File: src/rtl/instr_stream_encoder.sv
// Encodes mnemonic/operand pairs into 9-bit instruction words and writes them to
// instruction memory via a small FIFO. Optional running checksum: ENC_CHECKSUM_EN.
module instr_stream_encoder #(
  parameter int T     = 10,
  parameter int DEPTH = 4
) (
  input  logic         clk_i,
  input  logic         reset_i,
  input  logic         start_i,
  input  logic [T-1:0] base_addr_i,
  input  logic         in_valid_i,
  output logic         in_ready_o,
  input  logic [4:0]   in_mnem_i,
  input  logic [7:0]   in_opnd_i,
  input  logic         in_last_i,
  output logic         imem_we_o,
  output logic [T-1:0] imem_addr_o,
  output logic [8:0]   imem_wdata_o,
  input  logic         imem_gnt_i,
  output logic         busy_o,
  output logic         done_o,
  output logic         err_o,
  output logic [T:0]   word_count_o,
  output logic [8:0]   checksum_o
);

  localparam int AW = (DEPTH > 1) ? $clog2(DEPTH) : 1;

  // state   | meaning
  // S_IDLE  | waiting for start
  // S_LOAD  | accepting instructions
  // S_DRAIN | last accepted, flushing FIFO and pending write
  // S_DONE  | one-cycle done pulse
  typedef enum logic [1:0] {S_IDLE, S_LOAD, S_DRAIN, S_DONE} state_t;

  state_t         state_q, state_d;
  logic [8:0]     fifo_q [DEPTH];
  logic [AW-1:0]  wr_ptr_q, wr_ptr_d, rd_ptr_q, rd_ptr_d;
  logic [AW:0]    count_q, count_d;
  logic           we_q, we_d;
  logic [T-1:0]   addr_q, addr_d;
  logic [8:0]     wdata_q, wdata_d;
  logic [T-1:0]   ptr_q, ptr_d;
  logic           ovf_q, ovf_d;
  logic           err_q, err_d;
  logic [T:0]     wcnt_q, wcnt_d;

  logic [8:0]     enc_word;
  logic           enc_legal;
  logic           reg_ok, sform_ok, gform_ok;
  logic           fifo_full, in_ready, accept, push, pop, grant, start_ok;

  always_comb begin
    enc_word  = '0;
    enc_legal = 1'b0;
    reg_ok    = (in_opnd_i[7:4] == 4'd0);
    sform_ok  = (in_opnd_i[7:3] == 5'b00001);
    gform_ok  = (in_opnd_i[7:3] == 5'd0);
    unique case (in_mnem_i)
      5'd0:  begin enc_word = {1'b1, in_opnd_i};                   enc_legal = 1'b1;     end
      5'd1:  begin enc_word = {5'b0_0000, in_opnd_i[3:0]};         enc_legal = reg_ok;   end
      5'd2:  begin enc_word = {5'b0_0001, in_opnd_i[3:0]};         enc_legal = reg_ok;   end
      5'd3:  begin enc_word = {5'b0_0010, 1'b0, in_opnd_i[2:0]};   enc_legal = sform_ok; end
      5'd4:  begin enc_word = {5'b0_0010, 1'b1, in_opnd_i[2:0]};   enc_legal = sform_ok; end
      5'd5:  begin enc_word = {5'b0_0011, 1'b0, in_opnd_i[2:0]};   enc_legal = sform_ok; end
      5'd6:  begin enc_word = {5'b0_0011, 1'b1, in_opnd_i[2:0]};   enc_legal = gform_ok; end
      5'd7:  begin enc_word = {5'b0_0100, in_opnd_i[3:0]};         enc_legal = reg_ok;   end
      5'd8:  begin enc_word = {5'b0_0110, in_opnd_i[3:0]};         enc_legal = reg_ok;   end
      5'd9:  begin enc_word = {5'b0_0111, in_opnd_i[3:0]};         enc_legal = reg_ok;   end
      5'd10: begin enc_word = {5'b0_1000, 1'b0, in_opnd_i[2:0]};   enc_legal = gform_ok; end
      5'd11: begin enc_word = {5'b0_1000, 1'b1, in_opnd_i[2:0]};   enc_legal = gform_ok; end
      5'd12: begin enc_word = {5'b0_1001, in_opnd_i[3:0]};         enc_legal = reg_ok;   end
      5'd13: begin enc_word = {5'b0_1010, in_opnd_i[3:0]};         enc_legal = reg_ok;   end
      5'd14: begin enc_word = 9'h0B0;                              enc_legal = 1'b1;     end
      5'd15: begin enc_word = {5'b0_1110, 1'b0, in_opnd_i[2:0]};   enc_legal = gform_ok; end
      5'd16: begin enc_word = {5'b0_1110, 1'b1, in_opnd_i[2:0]};   enc_legal = gform_ok; end
      5'd17: begin enc_word = {5'b0_1111, 1'b0, in_opnd_i[2:0]};   enc_legal = gform_ok; end
      5'd18: begin enc_word = {5'b0_1111, 1'b1, in_opnd_i[2:0]};   enc_legal = gform_ok; end
      default: begin enc_word = '0;                                enc_legal = 1'b0;     end
    endcase
  end

  assign fifo_full = (count_q == (AW+1)'(DEPTH));
  assign in_ready  = (state_q == S_LOAD) && !fifo_full;
  assign accept    = in_valid_i && in_ready;
  assign push      = accept && enc_legal;
  assign grant     = we_q && imem_gnt_i;
  assign pop       = (!we_q || imem_gnt_i) && (count_q != '0);
  assign start_ok  = (state_q == S_IDLE) && start_i;

  always_comb begin
    state_d  = state_q;
    wr_ptr_d = wr_ptr_q;
    rd_ptr_d = rd_ptr_q;
    count_d  = count_q;
    we_d     = we_q;
    addr_d   = addr_q;
    wdata_d  = wdata_q;
    ptr_d    = ptr_q;
    ovf_d    = ovf_q;
    err_d    = err_q;
    wcnt_d   = wcnt_q;

    if (grant) begin
      we_d   = 1'b0;
      wcnt_d = wcnt_q + (T+1)'(1);
      // The top address is writable, but the pointer parks there instead of wrapping.
      if (addr_q == {T{1'b1}}) ovf_d = 1'b1;
      else                     ptr_d = ptr_q + T'(1);
    end

    if (pop) begin
      rd_ptr_d = rd_ptr_q + AW'(1);
      if (ovf_d) begin
        err_d = 1'b1;
      end else begin
        we_d    = 1'b1;
        addr_d  = ptr_d;
        wdata_d = fifo_q[rd_ptr_q];
      end
    end

    if (accept && !enc_legal) err_d = 1'b1;
    if (push) wr_ptr_d = wr_ptr_q + AW'(1);

    if (push && !pop)      count_d = count_q + (AW+1)'(1);
    else if (!push && pop) count_d = count_q - (AW+1)'(1);

    unique case (state_q)
      S_IDLE:  if (start_i) state_d = S_LOAD;
      S_LOAD:  if (accept && in_last_i) state_d = S_DRAIN;
      S_DRAIN: if ((count_q == '0) && !we_q) state_d = S_DONE;
      S_DONE:  state_d = S_IDLE;
      default: state_d = S_IDLE;
    endcase

    if (start_ok) begin
      wr_ptr_d = '0;
      rd_ptr_d = '0;
      count_d  = '0;
      we_d     = 1'b0;
      ptr_d    = base_addr_i;
      ovf_d    = 1'b0;
      err_d    = 1'b0;
      wcnt_d   = '0;
    end
  end

  always_ff @(posedge clk_i) begin
    if (push) fifo_q[wr_ptr_q] <= enc_word;
  end

  always_ff @(posedge clk_i) begin
    if (reset_i) begin
      state_q  <= S_IDLE;
      wr_ptr_q <= '0;
      rd_ptr_q <= '0;
      count_q  <= '0;
      we_q     <= 1'b0;
      addr_q   <= '0;
      wdata_q  <= '0;
      ptr_q    <= '0;
      ovf_q    <= 1'b0;
      err_q    <= 1'b0;
      wcnt_q   <= '0;
    end else begin
      state_q  <= state_d;
      wr_ptr_q <= wr_ptr_d;
      rd_ptr_q <= rd_ptr_d;
      count_q  <= count_d;
      we_q     <= we_d;
      addr_q   <= addr_d;
      wdata_q  <= wdata_d;
      ptr_q    <= ptr_d;
      ovf_q    <= ovf_d;
      err_q    <= err_d;
      wcnt_q   <= wcnt_d;
    end
  end

`ifdef ENC_CHECKSUM_EN
  logic [8:0] chk_q, chk_d;

  always_comb begin
    chk_d = chk_q;
    if (grant)    chk_d = chk_q ^ wdata_q;
    if (start_ok) chk_d = '0;
  end

  always_ff @(posedge clk_i) begin
    if (reset_i) chk_q <= '0;
    else         chk_q <= chk_d;
  end

  assign checksum_o = chk_q;
`else
  assign checksum_o = '0;
`endif

  assign in_ready_o   = in_ready;
  assign imem_we_o    = we_q;
  assign imem_addr_o  = addr_q;
  assign imem_wdata_o = wdata_q;
  assign busy_o       = (state_q == S_LOAD) || (state_q == S_DRAIN);
  assign done_o       = (state_q == S_DONE);
  assign err_o        = err_q;
  assign word_count_o = wcnt_q;

endmodule

File: config.mk
export PLATFORM = ihp-sg13g2
export DESIGN_NAME = instr_stream_encoder
export DESIGN_NICKNAME = d
export VERILOG_FILES = /design/src/rtl/instr_stream_encoder.sv
export SDC_FILE = /design/constraint.sdc
export NUM_CORES = 1
export LEC_CHECK = 0
export BUFFER_PORTS_ARGS = -buffer_cell sg13g2_buf_4
export CAP_MARGIN = 20
export CORE_MARGIN = 20
export CORE_UTILIZATION = 39
export DETAILED_ROUTE_END_ITERATION = 8
export PLACE_DENSITY_LB_ADDON = 0.15
export REMOVE_ABC_BUFFERS = 1
export SKIP_LAST_GASP = 1
export SYNTH_ARGS = -nofsm -noshare
export SYNTH_HDL_FRONTEND = slang
export SYNTH_SLANG_ARGS = --single-unit
File: constraint.sdc
create_clock -name clk_i -period 2.96 [get_ports clk_i]
set_input_delay 0.296 -clock clk_i [delete_from_list [all_inputs] [get_ports clk_i]]
set_output_delay 0.296 -clock clk_i [all_outputs]
set_load 0.05 [all_outputs]
* Word level (Yosys, flattened, before mapping)
Memory sizes are Yosys's and may differ from the RTL's. A register that Yosys moved wholly into a read port is not among the register bits.
Index checks and enable logic that the tools add are counted.
** Word-level totals
- Word-level logic and storage cells :: 101
- Register bits after elaboration :: 43
- Memories :: 1
- Bits in writable memories :: 36
- Input port bits :: 29
** Memory list
- fifo_q :: depth 4, width 9, rd ports 1, clocked after Yosys merged registers in 1, write ports 1, RTL line 37 : logic [8:0] fifo_q [DEPTH];
** Cells by class
- Bitwise logic cells :: 1
- Add/sub/neg operators :: 6
- Reduce and logical (&&, ||, !) cells :: 35
- Muxes and demuxes :: 21
- Equality and inequality tests :: 27
** Operator list (count)
- 9-bit one-hot mux with 19 select lines :: 1
- 5-bit by 4-bit equality test with 1-bit output (second input constant) :: 8
- 10-bit 2-to-1 mux :: 3
- 5-bit by 3-bit equality test with 1-bit output (second input constant) :: 4
- 5-bit equality test (second input constant) :: 3
- 7-bit OR reduction :: 2
- 11-bit by 1-bit adder with 11-bit output (second input constant) :: 1
- 1-bit logical AND :: 11
- 10-bit by 1-bit adder with 10-bit output (second input constant) :: 1
- 10-bit equality test (second input constant) :: 1
- 5-bit by 1-bit equality test with 1-bit output (second input constant) :: 2
- 5-bit by 2-bit equality test with 1-bit output (second input constant) :: 2
- 5-bit zero test :: 2
- 1-bit 2-to-1 mux :: 10
- 2-bit one-hot mux with 4 select lines :: 1
- 2-bit 2-to-1 mux :: 3
- 3-bit 2-to-1 mux :: 2
- 2-bit != test (second input constant) :: 3
- 2-bit nonzero test :: 3
- 1-bit zero test :: 5
- 2-bit by 1-bit adder with 2-bit output (second input constant) :: 2
- 2-bit equality test (second input constant) :: 2
- 4-bit zero test :: 1
- 1-bit one-hot mux with 4 select lines :: 1
- other kinds (13) :: 16

* Depth between registers and ports, before layout
Gate-level depths: netlist of run 1.
- Depth after elaboration :: 9
- Mapped depth :: 10
- Depth with buffers taken out :: 6

* Worst setup path after synthesis of run 1
OpenSTA, ideal clock, no wires.
- Kind :: flip-flop to flip-flop
- Start :: register we_q (netlist: imem_we_o)
- End :: register wcnt_q[10] (netlist: word_count_o[10])
- Data required time :: 2.839 ns
- Path slack :: 1.526 ns
- Setup time :: 0.121 ns
- Stages on the path, launching flop included :: 8
- Path buffers :: 1
- Arrival time :: 1.313 ns
- Cell sequence :: dfrbpq_1 -> and4_1 -> buf_8 -> nand4_1 -> nor3_2 -> nand4_1 -> xor2_1 -> nor2_2
** On the way
- Cells in the longest elaborated chain, start to end :: 1
** RTL lines
- from (decl) :: RTL line 40 : logic we_q, we_d;
- from (signal assigned) :: RTL line 171 : we_q <= we_d;
- 1-bit logical AND :: RTL line 87 : assign grant = we_q && imem_gnt_i;
- to (signal assigned) :: RTL line 177 : wcnt_q <= wcnt_d;
- to (decl) :: RTL line 46 : logic [T:0] wcnt_q, wcnt_d;
No other way between the ends.
A chain may end at the register's enable or synchronous reset.

* Final worst setup path of run 1
- Start :: input port in_mnem_i[0]
- End :: memory fifo_q[0][2]
** On the way
- Cells in the longest elaborated chain, start to end :: 6
- Elaborated cells on any way between the ends :: 28
- Classes of those cells :: eq/ne: 18; mux: 4; reduce/logical: 6
** RTL lines
- from (decl) :: RTL line 13 : input logic [4:0] in_mnem_i,
- 5-bit by 4-bit equality test with 1-bit output (tied with other cells) :: RTL line 59 : unique case (in_mnem_i)
- 7-bit OR reduction (no line) (tied with other cells)
- 1-bit one-hot mux with 4 select lines :: RTL line 59
- 1-bit logical AND :: RTL line 86 : assign push = accept && enc_legal;
- 1-bit 2-to-1 mux :: RTL line 150 : if (push) fifo_q[wr_ptr_q] <= enc_word;
- 1-bit 2-to-1 mux (implied by the code) :: RTL line 150
- to (decl) :: RTL line 37
Several ways; a longest one is shown, not always the timed one.

==> results.sh, run 1 <==
export IMPL_antennaDiodeCount=0
export IMPL_r2r_start="state_q[1]$_SDFFE_PP0P_"
export IMPL_place_area_um2=9803
export IMPL_period_minus_slack_ps=1694
export IMPL_drt_first_iter_violations=106
export IMPL_grt_use_total=0.05915
export IMPL_portBuffers=63
export IMPL_syn_to_final_growth_pct=24.92
export IMPL_violations="max-fanout violations"
export IMPL_rows=38
export IMPL_worstPathMaxFanout=8
export IMPL_max_stage_delay_ps=340
export IMPL_hold_depth=2
export IMPL_finalWirelength_um=14960
export IMPL_synth_common_cells="dfrbpq_1 (88), nor2_1 (64), mux2_1 (39), nand2_1 (39), o21ai_1 (25)"
export IMPL_synth_flop_cell="dfrbpq_1"
export IMPL_vias=3512
export IMPL_synth_top_area_frac=0.5082
export IMPL_vdd_drop_max_v=0.005275
export IMPL_clock_skew_ps=3.748
export IMPL_hpwlAfterDp_um=11920
export IMPL_io_pins=73
export IMPL_hold_path_startpoint="reset_i"
export IMPL_clk_pin_slew_ps=30
export IMPL_drv_slew=0
export IMPL_ys_seq_elements=88
export IMPL_first_pass_iters=4
export IMPL_postSynthCellCount=460
export IMPL_cap_violations=0
export IMPL_cpMaxStageDelayCell="nor3_2"
export IMPL_htreeDepth=4
export IMPL_netlist_area_um2=8482
export IMPL_cts_tree="built"
export IMPL_max_clock_freq_mhz=590.4
export IMPL_setup_slack_ps=1266
export IMPL_fin_crit_sh=0.5723
export IMPL_placed_cells=605
export IMPL_setup_worst_path_end_class="flop"
export IMPL_grt_max_degree=17
export IMPL_relSlewSlack=0.8341
export IMPL_nWellTaps=0
export IMPL_hp_class="primary input to flop"
export IMPL_setup_violations=0
export IMPL_gr_usage_metal4=0
export IMPL_coreArea_um2=21100
export IMPL_cp_start_kind="primary input"
export IMPL_r2r_slack_ps=1300
export IMPL_gr_total_overflow=0
export IMPL_final_core_util=0.5022
export IMPL_cellPowerDensity_nw_per_um2=364.2
export IMPL_pre_cts_ws_ps=951.8
export IMPL_start_util=0.4020
export IMPL_synth_largest_area_cell="dfrbpq_1"
export IMPL_grt_pass1_wl_um=24260
export IMPL_r2r_end="fifo_q[0][2]$_DFFE_PP_"
export IMPL_post_cts_repair_setup_buffers=0
export IMPL_antenna_left=0
export IMPL_path_class="primary input to flop"
export IMPL_finalNetCount=653
export IMPL_die_width_um=187.5
export IMPL_dieArea_um2=35150
export IMPL_nFillCells=1216
export IMPL_drive_gt1_frac=0.1413
export IMPL_ys_warn_count=1
export IMPL_yosysMostFrequentCell="dfrbpq_1"
export IMPL_grtUsagemetal3=0.09352
export IMPL_cts_hold_buffers=0
export IMPL_hold_slack_ps=155.7
export IMPL_fin_area_um2=10600
export IMPL_p_leak_nw=715.5
export IMPL_tns_ps=0
export IMPL_synth_seq_area_share=0.5082
export IMPL_routedWlPerCell_um=23.74
export IMPL_clkLatencyLatePin_ps=290
export IMPL_holdPathEnd="state_q[1]$_SDFFE_PP0P_"
export IMPL_cts_buffers=17
export IMPL_grt_use_metal2=0.1494
export IMPL_power_mw=3.859
export IMPL_fin_cells=630
export IMPL_cts_root_buf="buf_8"
export IMPL_synthTopCellsByArea="dfrbpq_1 (51%), mux2_1 (8.3%), nor2_1 (5.5%), mux4_1 (4.0%), nand2_1 (3.3%)"
export IMPL_rsz0062_at_grt="no"
export IMPL_die_y_um=187.5
export IMPL_arrival_ps=1870
export IMPL_gp_congestion=0.5209
export IMPL_clockBufferDepth=2
export IMPL_synth_area_per_cell_um2=18.44
export IMPL_required_ps=3130
export IMPL_ff2ff_path_depth=7
export IMPL_busiest_layer="Metal2"
export IMPL_cpMostUsedCell="buf_1"
export IMPL_cts_resized=0
export IMPL_antenna_found_initial=0
export IMPL_tightest_slew_ps=416.0
export IMPL_grt_pass1_vias=3765
export IMPL_avgViaCountPerCell=5.575
export IMPL_cts_sinks=88
export IMPL_outcome="complete, but fails checks"
export IMPL_synth_cell_types=35
export IMPL_post_route_drc_count=0
export IMPL_drv_fanout=1
export IMPL_path_cells="buf_4 -> buf_1 -> or3_1 -> nand3b_1 -> a221oi_1 -> o21ai_1 -> nor3_2 -> buf_1 -> mux2_1"
export IMPL_finalHoldViolations=0
==> registers in the layout, indices dropped and copies added (netlist names) <==
name / flops
fifo_q: 36
rd_ptr_q: 2
err_o: 1
state_q: 2
wr_ptr_q: 2
imem_wdata_o: 9
ovf_q: 1
ptr_q: 10
imem_addr_o: 10
count_q: 3
imem_we_o: 1
word_count_o: 11
==> report_power, final <==
group	switching [mW]	internal [mW]	total, mW
Combinational	0.456	0.342	0.798
Clock	0.369	0.816	1.18
Sequential	0.0717	1.80	1.88
==> layout make-up <==
cell class / instances / area, um2 / area share
Clock buffer: 17 / 749.3 / 0.07072
Clock inverter: 8 / 43.55 / 0.004110
Inverter: 15 / 81.65 / 0.007705
Multi-Input combinational cell: 312 / 3574 / 0.3373
Sequential cell: 88 / 4311 / 0.4068
Tie cell: 97 / 704.0 / 0.06644
Timing Repair Buffer: 93 / 1132 / 0.1068
==> worst max-delay path, delay by kind of cell <==
kind            cells  cell delay [ps]
simple gates        3              580
compound gates      2              420
buf+inv             3              410
mux                 1              160
==> routing by layer <==
metal / vias up / routed length (um)
Metal4: 0 / 324
Metal3: 55 / 6617
Metal5: - / 0
Metal1: 1879 / -
Metal2: 1578 / 8013
==> cells by family after synthesis <==
kind of cell    share of synthesized area
simple gates                       0.1745
flops                              0.5082
compound gates                    0.07507
buf+inv                           0.06866
mux                                0.1239
xor+xnor                          0.04792
other cells                      0.001711
==> worst max path at each step <==
stage                      start                      to  slack [ps]  cells after the start
CTS                 in_mnem_i[0]  fifo_q[0][2]$_DFFE_PP_        1270                      9
global placement    in_mnem_i[0]  fifo_q[0][2]$_DFFE_PP_        1000                      9
global route        in_mnem_i[0]  fifo_q[0][2]$_DFFE_PP_        1120                      9
floorplan           in_opnd_i[7]  fifo_q[0][4]$_DFFE_PP_        1320                      6
finish              in_mnem_i[0]  fifo_q[0][2]$_DFFE_PP_        1270                      9
detailed placement  in_mnem_i[0]  fifo_q[0][2]$_DFFE_PP_         950                      9
==> placed cells by master, fill, tap and decap left out, types with 3 or more instances in the layout <==
master	n
tielo	9
mux2_1	39
tiehi	88
nand3b_1	4
a21o_1	6
xor2_1	15
nand3_1	9
nor3_2	6
a21oi_1	22
mux4_1	9
or2_1	3
buf_16	16
xnor2_1	13
a22oi_1	3
nand2_1	39
buf_1	30
buf_4	63
nand2b_1	4
nand4_1	6
o21ai_1	25
nor2b_1	4
inv_1	23
nor3_1	13
nor4_1	5
and2_1	11
nor2_1	64
a221oi_1	6
dfrbpq_1	88
No activity file was read; power rests on OpenSTA's default activity.
==> inputs of run 2 (changes only) <==
--- a/config.mk
+++ b/config.mk
@@ -5,6 +5,7 @@
 export SDC_FILE = /design/constraint.sdc
 export NUM_CORES = 1
 export LEC_CHECK = 0
+export ABC_AREA = 1
 export BUFFER_PORTS_ARGS = -buffer_cell sg13g2_buf_4
 export CAP_MARGIN = 20
 export CORE_MARGIN = 20
==> constraint.sdc (replaced) <==
create_clock -name clk_i -period 1.4 [get_ports clk_i]
set_input_delay 0.14 -clock clk_i [delete_from_list [all_inputs] [get_ports clk_i]]
set_output_delay 0.14 -clock clk_i [all_outputs]
set_load 0.05 [all_outputs]
==> run 2 against run 1 <==
Register-to-register slack worse by 1200 ps. Largest power group unchanged. Power is 130% higher. Synthesized area is 1.2% lower. Synthesized cell count is 16% higher. Clock power is 110% higher. Sequential power is 120% higher. The flow still finishes with violations (max-fanout violations). Largest cell class unchanged.
==> results.sh, run 2 <==
export IMPL_endpoint="ptr_q[9]$_SDFF_PP0_"
export IMPL_busiest_layer="Metal2"
export IMPL_hp_class="primary input to flop"
export IMPL_largest_register="fifo_q"
export IMPL_portBuffers=63
export IMPL_max_clock_freq_mhz=759.5
export IMPL_cts_sinks=88
export IMPL_nWellTaps=0
export IMPL_startpoint="imem_addr_o[0]$_SDFFE_PP0P_"
export IMPL_arrival_ps=1490
export IMPL_switching_power_mw=2.324
export IMPL_coreArea_um2=21030
export IMPL_ys_seq_elements=88
export IMPL_multi_input_area_um2=3322
export IMPL_r2r_start="imem_addr_o[0]$_SDFFE_PP0P_"
export IMPL_antenna_found_initial=0
export IMPL_violations="max-fanout violations"
export IMPL_cp_start_kind="flop"
export IMPL_dieArea_um2=34800
export IMPL_internal_power_mw=6.555
export IMPL_io_pins=73
export IMPL_gp_congestion=0.5024
export IMPL_finalHoldViolations=0
export IMPL_grt_max_degree=17
export IMPL_setup_worst_path_end_class="flop"
export IMPL_vdd_drop_max_v=0.01263
export IMPL_ys_warn_count=1
export IMPL_grt_use_metal2=0.1558
export IMPL_setup_violations=0
export IMPL_rows=38
export IMPL_routedWlPerCell_um=20.63
export IMPL_avgViaCountPerCell=5.194
export IMPL_first_pass_iters=4
export IMPL_synth_seq_area_share=0.5146
export IMPL_synth_largest_area_cell="dfrbpq_1"
export IMPL_p_seq_frac=0.467
export IMPL_period_minus_slack_ps=1317
export IMPL_layout_commonest_cell="tiehi"
export IMPL_post_route_drc_count=0
export IMPL_clkPwrFrac=0.284
export IMPL_clk_pin_slew_ps=30
export IMPL_fin_cells=772
export IMPL_synth_area_per_cell_um2=15.66
export IMPL_relSlewSlack=0.8996
export IMPL_die_width_um=186.6
export IMPL_finalNetCount=795
export IMPL_clockBufferDepth=2
export IMPL_synthTopCellsByArea="dfrbpq_1 (51%), o21ai_1 (8.4%), nand2_1 (6.5%), a21oi_1 (6.1%), inv_1 (2.9%)"
export IMPL_ff2ff_path_depth=12
export IMPL_clock_skew_ps=9.004
export IMPL_nFillCells=1236
export IMPL_p_sw_frac=0.2617
export IMPL_antennaDiodeCount=0
export IMPL_cts_root_buf="buf_8"
export IMPL_placed_cells=738
export IMPL_outcome="complete, but fails checks"
export IMPL_setup_slack_ps=83.35
export IMPL_syn_to_final_growth_pct=32.92
export IMPL_drt_first_iter_violations=142
export IMPL_gr_total_overflow=0
export IMPL_grtUsagemetal3=0.1047
export IMPL_synth_common_cells="dfrbpq_1 (88), o21ai_1 (78), nand2_1 (75), a21oi_1 (56), inv_1 (45)"
export IMPL_synth_flop_cell="dfrbpq_1"
export IMPL_synth_cell_types=33
export IMPL_synth_top_area_frac=0.5146
export IMPL_largest_reg_flops=36
export IMPL_die_y_um=186.6
export IMPL_grt_use_total=0.06377
export IMPL_postSynthCellCount=535
export IMPL_yosysMostFrequentCell="dfrbpq_1"
export IMPL_drv_slew=0
export IMPL_finalWirelength_um=15930
export IMPL_final_core_util=0.5295
export IMPL_pre_cts_ws_ps=-144.3
export IMPL_layout_common_cells="tiehi (88), dfrbpq_1 (85), o21ai_1 (78)"
export IMPL_start_util=0.3984
export IMPL_r2r_end="ptr_q[9]$_SDFF_PP0_"
export IMPL_cap_violations=0
export IMPL_tightest_slew_ps=251.8
export IMPL_r2r_slack_ps=80
export IMPL_path_class="flop to flop"
export IMPL_comb_power_share=0.249
export IMPL_grt_pass1_wl_um=25310
export IMPL_fin_crit_sh=0.9405
export IMPL_p_leak_nw=681.0
export IMPL_hpwlAfterDp_um=12950
export IMPL_htreeDepth=4
export IMPL_worstPathMaxFanout=4
export IMPL_netlist_area_um2=8377
export IMPL_drv_fanout=1
export IMPL_gr_usage_metal4=0
export IMPL_vias=4010
export IMPL_drive_gt1_frac=0.1995
export IMPL_antenna_left=0
export IMPL_required_ps=1580
export IMPL_rsz0062_at_grt="yes"
export IMPL_cts_tree="built"
export IMPL_grt_pass1_vias=4136
export IMPL_hold_slack_ps=29.22
export IMPL_clkLatencyLatePin_ps=300
export IMPL_seqCellArea_um2=4316
export IMPL_cellPowerDensity_nw_per_um2=797.5
export IMPL_cts_buffers=17
-- run 2: worst min path at each step --
stage | to | cells past startpoint | from | slack, ps
detailed placement | fifo_q[1][3]$_DFFE_PP_ | 2 | fifo_q[1][3]$_DFFE_PP_ | 280
CTS | state_q[1]$_SDFFE_PP0P_ | 3 | in_last_i | 10
global placement | fifo_q[3][7]$_DFFE_PP_ | 2 | fifo_q[3][7]$_DFFE_PP_ | 280
finish | state_q[1]$_SDFFE_PP0P_ | 3 | in_last_i | 30
floorplan | state_q[1]$_SDFFE_PP0P_ | 1 | reset_i | 190
global route | ptr_q[6]$_SDFF_PP0_ | 3 | base_addr_i[6] | 20
-- run 2: power groups by stage --
stage / logic [mW] / registers (mW) / clock network [mW]
global route: 2.42 / 4.18 / 2.66
detailed placement: 2.11 / 4.17 / 0
CTS: 2.14 / 4.14 / 2.57
finish: 2.21 / 4.15 / 2.52
global placement: 2.09 / 4.16 / 0
floorplan: 0.809 / 4.59 / 0
-- run 2: worst max-delay path, stage by stage, from the launching register on --
cell and delay (ps):
dfrbpq_1 180, nand2_2 50, inv_4 20, nand3_1 70
nand4_1 90, buf_2 110, nor3_2 90, nand3_1 120
nor3_2 170, nand3_1 130, nand2_2 70, nor2_2 40
nor2_2 40
-- run 2: layout make-up --
cell class              instances  area share
multi-input cells             354      0.2984
clock buffers                  17     0.06730
repair buffers                154      0.1494
inverters                      54     0.03014
flip-flops and latches         88      0.3876
tie cells                      97     0.06322
clock inverters                 8    0.003911
-- run 2: layer usage --
layer / vias up / routed length [um]
Metal4: 0 / 177
Metal3: 41 / 7088
Metal5: - / 0
Metal2: 1766 / 8664
Metal1: 2203 / -
-- run 2: cell families (layout without fill, tap and decap cells) --
| group | after synthesis | in the layout | share of synthesized area |
|---|---|---|---|
| XOR/XNOR | 8 | 8 | 0.01386 |
| buffers and inverters | 91 | 233 | 0.09227 |
| other | 2 | 97 | 0.001733 |
| flip-flops | 88 | 88 | 0.5146 |
| AND/OR/NAND/NOR | 195 | 195 | 0.2017 |
| multiplexers | 9 | 9 | 0.01949 |
| AO/OA/AOI/OAI | 142 | 142 | 0.1564 |
-- run 2: what timing repair did --
action / CTS / global route
gates resized for setup: 1 / 19
pin swaps: 0 / 3
setup buffers: 1 / 7
endpoints found under the hold margin: 1 / 0
hold buffers: 1 / 0
setup endpoints to repair: 5 / 32
-- run 2: metrics by stage --
step                area (um2)  total power [mW]  setup TNS (ps)
floorplan                 8629             5.402          -16400
global placement         10170             6.254          -636.3
detailed placement       10170             6.284           -1947
CTS                      10990             8.841               0
global route             11140             9.265          -640.9
finish                   11140             8.880               0
==> inputs of run 3 (changes only) <==
--- a/config.mk
+++ b/config.mk
@@ -5,11 +5,12 @@
 export SDC_FILE = /design/constraint.sdc
 export NUM_CORES = 1
 export LEC_CHECK = 0
-export ABC_AREA = 1
+export ABC_AREA = 0
 export BUFFER_PORTS_ARGS = -buffer_cell sg13g2_buf_4
 export CAP_MARGIN = 20
 export CORE_MARGIN = 20
 export CORE_UTILIZATION = 39
+export CTS_BUF_LIST = sg13g2_buf_16
 export DETAILED_ROUTE_END_ITERATION = 8
 export PLACE_DENSITY_LB_ADDON = 0.15
 export REMOVE_ABC_BUFFERS = 1
==> run 3 against run 2 <==
The flow still finishes with violations (max-fanout violations). Worst setup slack improved by 20 ps. Non-clock buffer count decreased by 43. Clock power up 2%. Die area increased by 0.98%. Register-to-register slack improved by 20 ps. Count of clock-buffer cells in the layout stayed put. Final area decreased by 2.5%. Combinational power fell by 20%. Via count down 14%. Sequential cell count unchanged. Hold slack improved by 77 ps. Critical path type unchanged. Largest power group unchanged.
==> results.sh, run 3 (same netlist as run 1, synthesis figures left out) <==
export IMPL_cts_buffers=17
export IMPL_hpwlAfterDp_um=11730
export IMPL_required_ps=1490
export IMPL_cpMaxStageDelayCell="dfrbpq_1"
export IMPL_drv_fanout=1
export IMPL_grt_use_total=0.05926
export IMPL_path_class="flop to flop"
export IMPL_cp_start_kind="flop"
export IMPL_clk_pin_slew_ps=20
export IMPL_placed_cells=621
export IMPL_relSlewSlack=0.8837
export IMPL_path_cells="nand4_1 -> nor3_2 -> buf_1 -> nor4_1 -> nand2_1 -> xor2_1 -> a21oi_1"
export IMPL_setup_worst_path_end_class="flop"
export IMPL_cellPowerDensity_nw_per_um2=762.3
export IMPL_multi_input_area_um2=3578
export IMPL_setup_violations=0
export IMPL_max_stage_delay_ps=210
export IMPL_die_width_um=187.5
export IMPL_die_y_um=187.5
export IMPL_drv_slew=0
export IMPL_violations="max-fanout violations"
export IMPL_largest_reg_flops=36
export IMPL_drt_first_iter_violations=145
export IMPL_clkLatencyLatePin_ps=220
export IMPL_gp_congestion=0.5239
export IMPL_finalNetCount=671
export IMPL_io_pins=73
export IMPL_nFillCells=1178
export IMPL_start_util=0.4020
export IMPL_final_core_util=0.5148
export IMPL_syn_to_final_growth_pct=28.04
export IMPL_post_route_drc_count=0
export IMPL_cap_violations=0
export IMPL_nWellTaps=0
export IMPL_portBuffers=63
export IMPL_drive_gt1_frac=0.1559
export IMPL_largest_register="fifo_q"
export IMPL_avgViaCountPerCell=5.298
export IMPL_first_pass_iters=4
export IMPL_seqCellArea_um2=4311
export IMPL_cts_sinks=88
export IMPL_cts_root_buf="buf_16"
export IMPL_fin_cells=648
export IMPL_gr_total_overflow=0
export IMPL_period_minus_slack_ps=1296
export IMPL_max_clock_freq_mhz=771.5
export IMPL_clockBufferDepth=2
export IMPL_htreeDepth=4
export IMPL_dieArea_um2=35150
export IMPL_rows=38
export IMPL_tightest_slew_ps=291.5
export IMPL_cts_tree="built"
export IMPL_outcome="complete, but fails checks"
export IMPL_rsz0062_at_grt="yes"
export IMPL_hp_class="primary input to flop"
export IMPL_antenna_left=0
export IMPL_finalWirelength_um=14730
export IMPL_arrival_ps=1390
export IMPL_vdd_drop_max_v=0.009479
export IMPL_routedWlPerCell_um=22.74
export IMPL_crit_family="simple AND/OR/NAND/NOR gates"
export IMPL_layout_common_cells="dfrbpq_1 (88), tiehi (88), buf_4 (66)"
export IMPL_crit_buf_inv=1
export IMPL_antenna_found_initial=0
export IMPL_vias=3433
export IMPL_fin_crit_sh=0.9258
export IMPL_grt_max_degree=17
export IMPL_finalHoldViolations=0
export IMPL_worstPathMaxFanout=8
export IMPL_grt_pass1_wl_um=24210
export IMPL_antennaDiodeCount=0
export IMPL_clock_skew_ps=11.71
export IMPL_p_leak_nw=710.8
export IMPL_coreArea_um2=21100
export IMPL_grt_pass1_vias=3765
## run 3: worst paths after layout
| kind | depth (start not counted) | startpoint | slack (ps) | to |
|---|---|---|---|---|
| setup reg to reg | 7 | imem_addr_o[5]$_SDFFE_PP0P_ | 100 | ptr_q[9]$_SDFF_PP0_ |
| hold / removal | 2 | in_last_i | 110 | state_q[0]$_SDFFE_PP0P_ |
| setup / recovery | 7 | imem_addr_o[5]$_SDFFE_PP0P_ | 100 | ptr_q[9]$_SDFF_PP0_ |
| hold reg to reg | 2 | imem_wdata_o[5]$_SDFFE_PP0P_ | 300 | imem_wdata_o[5]$_SDFFE_PP0P_ |
## run 3: power by group
part           total [mW]  internal, mW  switching, mW
Clock                2.56          1.77          0.788
Combinational        1.76         0.782          0.980
Sequential           3.96          3.82          0.143
## run 3: final cells by class
cell class / count / share of cell area
timing repair buffer: 111 / 0.1263
inverter: 15 / 0.007518
tie: 97 / 0.06482
sequential: 88 / 0.3969
multi-input combinational: 312 / 0.3294
clock inverter: 8 / 0.004009
clock buffer: 17 / 0.07100
## run 3: through the flow
step	cell area, um2	hold slack, ps	setup TNS (ps)	total power [mW]	worst slack [ps]
final	10860	106.2	0	8.280	103.8
after global routing	10860	78.61	-9.223	8.603	-9.223
after CTS	10840	98.83	0	8.340	91.78
after detailed placement	10030	298.0	0	5.758	24.61
after global placement	10030	295.6	0	5.746	33.39
after floorplan	8671	192.7	-2846	5.110	-79.18
## run 3: timing repair
item                       CTS  global route
setup endpoints to repair    0             4
hold buffers                 0             0
resized for setup            0             2
setup buffers                0             2
## run 3: metal layers
layer	share of wire	wire [um]	global-route usage
Metal3	0.44	6433	0.09304
Metal2	0.55	8124	0.1506
Metal4	0.012	175	0
Metal5	0	0	0
